--- src/rtl/pkt_sink.sv ---
// pkt_sink: credit-controlled bus sink with a registered FIFO, per-word parity
// checking and packet framing, presented on a valid/ready stream.
//
// state  | meaning
// IDLE   | next popped word starts a packet (out_sop=1)
// IN_PKT | inside a packet; id latched, word_cnt counts words popped so far
module pkt_sink #(
  parameter int DATA_SIZE     = 64,
  parameter int CTL_SIZE      = 3,
  parameter int PAYLOAD       = 32,
  parameter int FLAGS         = 11,
  parameter int ADDR          = 20,
  parameter int ID            = 2,
  parameter int CREDITS       = 16,
  parameter int MAX_PKT_WORDS = 16
) (
  input  logic                          clk,
  input  logic                          rst,
  input  logic                          bus_valid,
  input  logic [DATA_SIZE+CTL_SIZE-1:0] sub_sys_bus,
  output logic                          credit_ret,
  output logic                          out_valid,
  input  logic                          out_ready,
  output logic [PAYLOAD-1:0]            out_payload,
  output logic [FLAGS-1:0]              out_flags,
  output logic [ADDR-1:0]               out_addr,
  output logic [ID-1:0]                 out_id,
  output logic                          out_sop,
  output logic                          out_eop,
  output logic                          out_ecc_err,
  output logic [15:0]                   ecc_err_cnt,
  output logic                          ovf_err,
  output logic                          proto_err
);

  localparam int W        = DATA_SIZE + CTL_SIZE;
  localparam int PW       = (CREDITS > 1) ? $clog2(CREDITS) : 1;
  localparam int CW       = $clog2(CREDITS + 1);
  localparam int WCW      = $clog2(MAX_PKT_WORDS + 1);
  localparam int ID_LO    = 1;
  localparam int ADDR_LO  = ID_LO + ID;
  localparam int ECC_B    = ADDR_LO + ADDR;
  localparam int FLAGS_LO = ECC_B + 1;
  localparam int PAY_LO   = FLAGS_LO + FLAGS;

  localparam logic [CW-1:0]  FULL     = CW'(CREDITS);
  localparam logic [PW-1:0]  PTR_LAST = PW'(CREDITS - 1);
  localparam logic [WCW-1:0] WC_LAST  = WCW'(MAX_PKT_WORDS - 1);

  typedef enum logic {IDLE, IN_PKT} state_t;

  logic [W-1:0]   mem [CREDITS];
  logic [PW-1:0]  wr_ptr, rd_ptr;
  logic [CW-1:0]  count;
  logic           push, pop, ovf_set, proto_set;

  logic [W-1:0]       head;
  logic [PAYLOAD-1:0] head_payload;
  logic [FLAGS-1:0]   head_flags;
  logic [ADDR-1:0]    head_addr;
  logic [ID-1:0]      head_id;
  logic               head_eop, head_ecc, head_parity_bad;

  state_t         state, state_nx;
  logic [WCW-1:0] word_cnt, word_cnt_nx;
  logic [ID-1:0]  id_q, id_nx;
  logic           force_term, id_bad;

  assign out_valid = (count != '0);
  assign pop       = out_valid && out_ready;
  // At full, a same-cycle pop frees the slot being written, so the push is taken.
  assign push      = bus_valid && ((count != FULL) || pop);
  assign ovf_set   = bus_valid && (count == FULL) && !pop;

  always_ff @(posedge clk) begin
    if (push) mem[wr_ptr] <= sub_sys_bus;
  end

  always_ff @(posedge clk or negedge rst) begin
    if (!rst) begin
      wr_ptr <= '0;
      rd_ptr <= '0;
      count  <= '0;
    end else begin
      if (push) wr_ptr <= (wr_ptr == PTR_LAST) ? '0 : wr_ptr + 1'b1;
      if (pop)  rd_ptr <= (rd_ptr == PTR_LAST) ? '0 : rd_ptr + 1'b1;
      case ({push, pop})
        2'b10:   count <= count + 1'b1;
        2'b01:   count <= count - 1'b1;
        default: count <= count;
      endcase
    end
  end

  assign head            = mem[rd_ptr];
  assign head_payload    = head[PAY_LO +: PAYLOAD];
  assign head_flags      = head[FLAGS_LO +: FLAGS];
  assign head_ecc        = head[ECC_B];
  assign head_addr       = head[ADDR_LO +: ADDR];
  assign head_id         = head[ID_LO +: ID];
  assign head_eop        = head[0];
  assign head_parity_bad = head_ecc ^ (^{head_payload, head_flags, head_addr});

  assign out_payload = out_valid ? head_payload : '0;
  assign out_flags   = out_valid ? head_flags   : '0;
  assign out_addr    = out_valid ? head_addr    : '0;
  assign out_id      = out_valid ? head_id      : '0;
  assign out_ecc_err = out_valid && head_parity_bad;

  always_ff @(posedge clk or negedge rst) begin
    if (!rst) begin
      state    <= IDLE;
      word_cnt <= '0;
      id_q     <= '0;
    end else begin
      state    <= state_nx;
      word_cnt <= word_cnt_nx;
      id_q     <= id_nx;
    end
  end

  always_comb begin
    state_nx    = state;
    word_cnt_nx = word_cnt;
    id_nx       = id_q;
    if (pop) begin
      case (state)
        IDLE: begin
          id_nx       = head_id;
          word_cnt_nx = WCW'(1);
          state_nx    = head_eop ? IDLE : IN_PKT;
        end
        IN_PKT: begin
          if (head_eop || force_term) begin
            state_nx    = IDLE;
            word_cnt_nx = '0;
          end else begin
            word_cnt_nx = word_cnt + 1'b1;
          end
        end
        default: state_nx = IDLE;
      endcase
    end
  end

  always_comb begin
    force_term = (state == IN_PKT) && (word_cnt == WC_LAST) && !head_eop;
    id_bad     = (state == IN_PKT) && (head_id != id_q);
    out_sop    = out_valid && (state == IDLE);
    out_eop    = out_valid && (head_eop || force_term);
    proto_set  = pop && (id_bad || force_term);
  end

  always_ff @(posedge clk or negedge rst) begin
    if (!rst) begin
      credit_ret  <= 1'b0;
      ovf_err     <= 1'b0;
      proto_err   <= 1'b0;
      ecc_err_cnt <= '0;
    end else begin
      credit_ret <= pop;
      if (ovf_set)   ovf_err   <= 1'b1;
      if (proto_set) proto_err <= 1'b1;
      if (pop && head_parity_bad && (ecc_err_cnt != 16'hFFFF))
        ecc_err_cnt <= ecc_err_cnt + 1'b1;
    end
  end

endmodule
--- config.mk ---
export PLATFORM = ihp-sg13g2
export DESIGN_NAME = pkt_sink
export DESIGN_NICKNAME = d
export VERILOG_FILES = /design/src/rtl/pkt_sink.sv
export SDC_FILE = /design/constraint.sdc
export NUM_CORES = 1
export LEC_CHECK = 0
export ABC_AREA = 0
export BUFFER_PORTS_ARGS = -buffer_cell sg13g2_buf_4
export CAP_MARGIN = 40
export CORE_UTILIZATION = 31
export CTS_CLUSTER_SIZE = 8
export DETAILED_ROUTE_END_ITERATION = 8
export PLACE_DENSITY = 0.57
export SYNTH_ARGS = -nofsm -noshare
export SYNTH_HDL_FRONTEND = slang
export SYNTH_SLANG_ARGS = --single-unit
--- constraint.sdc ---
create_clock -name clk -period 3.3 [get_ports clk]
set_input_delay 0.99 -clock clk [delete_from_list [all_inputs] [get_ports clk]]
set_output_delay 0.99 -clock clk [all_outputs]
set_load 0.02 [all_outputs]
==> flow_metrics.py <==
metrics = {
    "yosys": {
        "synth-seq-area-share": 0.572,
        "yosys_most_used_dff": "dfrbpq_1",
        "yosysWarnings": 1,
        "ys_seq_elements": 1112,
        "synth.distinct_cells": 34,
        "syn_area_mm2": 0.0952,
        "syn_avg_cell_area_um2": 26.5,
        "synth_cells": 3588,
    },
    "power_and_ir_drop": {
        "clkPwrFrac": 0.192,
        "power.leakage_uw": 12.6,
        "internal-power_uw": 50200,
        "p_seq_frac": 0.428,
        "power_density_mw_per_mm2": 581,
        "switching_share": 0.265,
        "comb_power_share": 0.379,
        "peakVddDrop_mv": 13.7,
        "power.switching_uw": 18100,
    },
    "clock_tree": {
        "clkTransAtPathRegs_ns": 0.02,
        "cts.sinks": 1112,
        "cts_max_level": 5,
        "cts_buffers": 188,
        "clock_latency_ns": 0.44,
        "clk_path_buf_depth": 4,
        "clock-root-buffer": "buf_16",
        "cts_tree": "done",
    },
    "grt": {
        "grt_pass1_wl_um": 293000,
        "grtUsageTotal": 0.0748,
        "grt-ovfl-total": 0,
        "grt_max_degree": 17,
        "grt_pass1_vias": 35119,
        "antenna_found_initial": 1,
    },
    "setup_path": {
        "end_kind": "primary output",
        "path_cells": "buf_16 > buf_16 > buf_8 > buf_8 > buf_16 > mux4_1 > mux4_1 > xor2_1 > xnor2_1 > xnor2_1 > xnor2_1 > xnor2_1 > xnor2_1 > xnor2_1 > buf_8 > nor2_2 > buf_8",
        "crit_path_start_kind": "flop",
        "cp.arrival_ns": 3.03,
        "cpMaxStageDelayCell": "xnor2_1",
        "cp.required_ns": 2.31,
        "path_max_fanout": 8,
        "cp_num_buf_inv": 7,
        "worstSetupPathType": "reg -> out",
        "critPathMaxStageDelay_ns": 0.25,
        "cpLargestDelayFamily": "XOR/XNOR gates",
        "cpMostUsedCell": "xnor2_1",
    },
    "finish": {
        "fin_nets": 5394,
        "areaGrowthSynthToFinish_pct": 23.6,
        "drive_gt1_frac": 0.130,
        "layout.cells.non_filler": 5333,
        "layout.cells.most_common": "mux2_1",
        "final_cell_mix": "1124 x mux2_1, 1109 x dfrbpq_1, 1072 x tiehi, 438 x buf_1, 242 x mux4_1",
        "fillers": 18100,
    },
    "floorplanning": {
        "core_area_mm2": 0.306,
        "dieArea_mm2": 0.347,
        "num_rows": 146,
        "tap_cells": 0,
        "die_y_um": 589,
        "pin_count": 159,
        "die_x_um": 589,
        "initial_utilization": 0.312,
    },
    "timing": {
        "worstMarginPinSlew_ns": 0.644,
        "min_period_ns": 4.02,
        "drv_fanout": 1,
        "fin_crit_sh": 1.22,
        "slew_viol_final": 0,
        "finalHoldViolations": 0,
        "skew_ns": 0.0195,
        "setup_viol": 1,
        "fmax_ghz": 0.249,
        "relSlewSlack": 0.743,
        "setup_slack_ns": -0.716,
        "rsz0062_at_grt": "true",
    },
    "route": {
        "via_per_inst": 5.90,
        "dr.pass1.iters": 5,
        "wl_um": 204000,
        "route.metal4.wl_um": 1930,
        "wirelength_metal2_um": 106000,
        "wl_metal3_um": 96000,
        "wl_per_cell_um": 38.2,
        "drcViolationCount": 0,
        "drtAntennaViolNets": 0,
        "vias": 31485,
        "drt_iter0_markers": 1193,
    },
    "place": {
        "gp_congestion": 0.472,
        "dp_hpwl_um": 153000,
        "dp_cells": 5120,
        "place_ws_ns": -0.545,
        "port_buffers": 158,
    },
    "run": {
        "maxCapViolations": 0,
    },
    "run_status": {
        "status": "complete, but fails checks",
        "violations": "max-fanout violations, negative setup slack",
    },
    "worst_hold_path": {
        "min_path_type": "reg -> reg",
    },
}
[per-layer routing]
layer | vias up | global-route usage | share of wire
Metal1 | 16480 | - | -
Metal2 | 14771 | 0.171 | 0.52
Metal3 | 234 | 0.130 | 0.47
Metal4 | 0 | 0.000637 | 0.0095
Metal5 | - | 0 | 0
[state kept, by name (all words and copies together), names as in the netlist]
signal and flops:
credit_ret 1, wr_ptr 4, proto_err 1, ovf_err 1, ecc_err_cnt 16, count 5
word_cnt 5, rd_ptr 4, mem 1072, id_q 2, state 1
[repair_timing]
| action | 4_1_cts | 5_1_grt |
|---|---|---|
| resized for setup | 91 | 63 |
| hold buffers | 0 | 0 |
| setup endpoints to repair | 44 | 79 |
| pin swaps | 28 | 29 |
| endpoints found under the hold margin | 0 | 0 |
| setup buffers | 9 | 4 |
[power by group through the flow]
stage	clock network (µW)	logic, µW	registers, µW
2_1_floorplan	0	19800	28500
3_3_place_gp	0	25200	29400
3_5_place_dp	0	25200	29500
4_1_cts	13200	26200	29300
5_1_grt	13700	27700	29800
6_report	13100	25900	29300
[kinds of logic after synthesis]
logic type | Yosys count | share of synthesized area
XOR/XNOR | 96 | 0.0146
AO/OA/AOI/OAI | 214 | 0.0223
multiplexers | 1366 | 0.311
buffers and inverters | 419 | 0.0453
AND/OR/NAND/NOR | 380 | 0.0348
other | 1 | 0.0000762
flip-flops | 1112 | 0.572
[stage by stage]
stage	setup TNS [ns]	util	instance area (µm²)	hold WS [ns]	power, µW
after detailed placement	-2.30	0.352	108000	0.268	54700
after global routing	-1.76	0.385	118000	0.291	71200
final	-0.716	0.385	118000	0.276	68400
after global placement	-3.31	0.352	108000	0.265	54500
after floorplan	0	-	103000	0.255	48300
after CTS	-0.890	0.384	117000	0.277	68700
[final cells by class]
class / instances / area (µm²) / share of cell area
antenna: 1 / 5.44 / 0.0000462
tie: 1072 / 7780 / 0.0661
multi-input combinational: 2056 / 36600 / 0.311
inverter: 15 / 83.5 / 0.000709
sequential: 1112 / 54500 / 0.463
timing repair buffer: 878 / 9710 / 0.0825
clock buffer: 199 / 9030 / 0.0767
[Yosys cell counts (all sizes together) (6+ instances only)]
cell type / n / share of area
nor3: 27 / 0.0030
dfrbpq: 1112 / 0.57
nor2b: 21 / 0.0020
a21oi: 49 / 0.0047
nor4: 7 / 0.0010
a22oi: 13 / 0.0015
or2: 6 / 0.00057
nand2b: 91 / 0.0087
inv: 15 / 0.00088
buf: 404 / 0.044
nand2: 56 / 0.0043
and2: 56 / 0.0053
xnor2: 77 / 0.012
xor2: 19 / 0.0029
a221oi: 25 / 0.0038
a21o: 6 / 0.00080
o21ai: 121 / 0.012
mux2: 1124 / 0.21
nor2: 78 / 0.0061
mux4: 242 / 0.097
nand3: 33 / 0.0031
[path summary, 6_finish.rpt]
kind	start	endpoint	slack (ns)	cells after the start
worst max-delay path	rd_ptr[0]	out_ecc_err	-0.72	17
worst min-delay path	word_cnt[4]	word_cnt[4]	0.28	1
worst max register to register	rd_ptr[0]	ecc_err_cnt[13]	0.06	19
worst min register to register	word_cnt[4]	word_cnt[4]	0.28	1
max in group asynchronous	rst	word_cnt[2]	1.83	4
min in group asynchronous	rst	ecc_err_cnt[8]	0.77	1
Power figures use the tool's default switching activity.
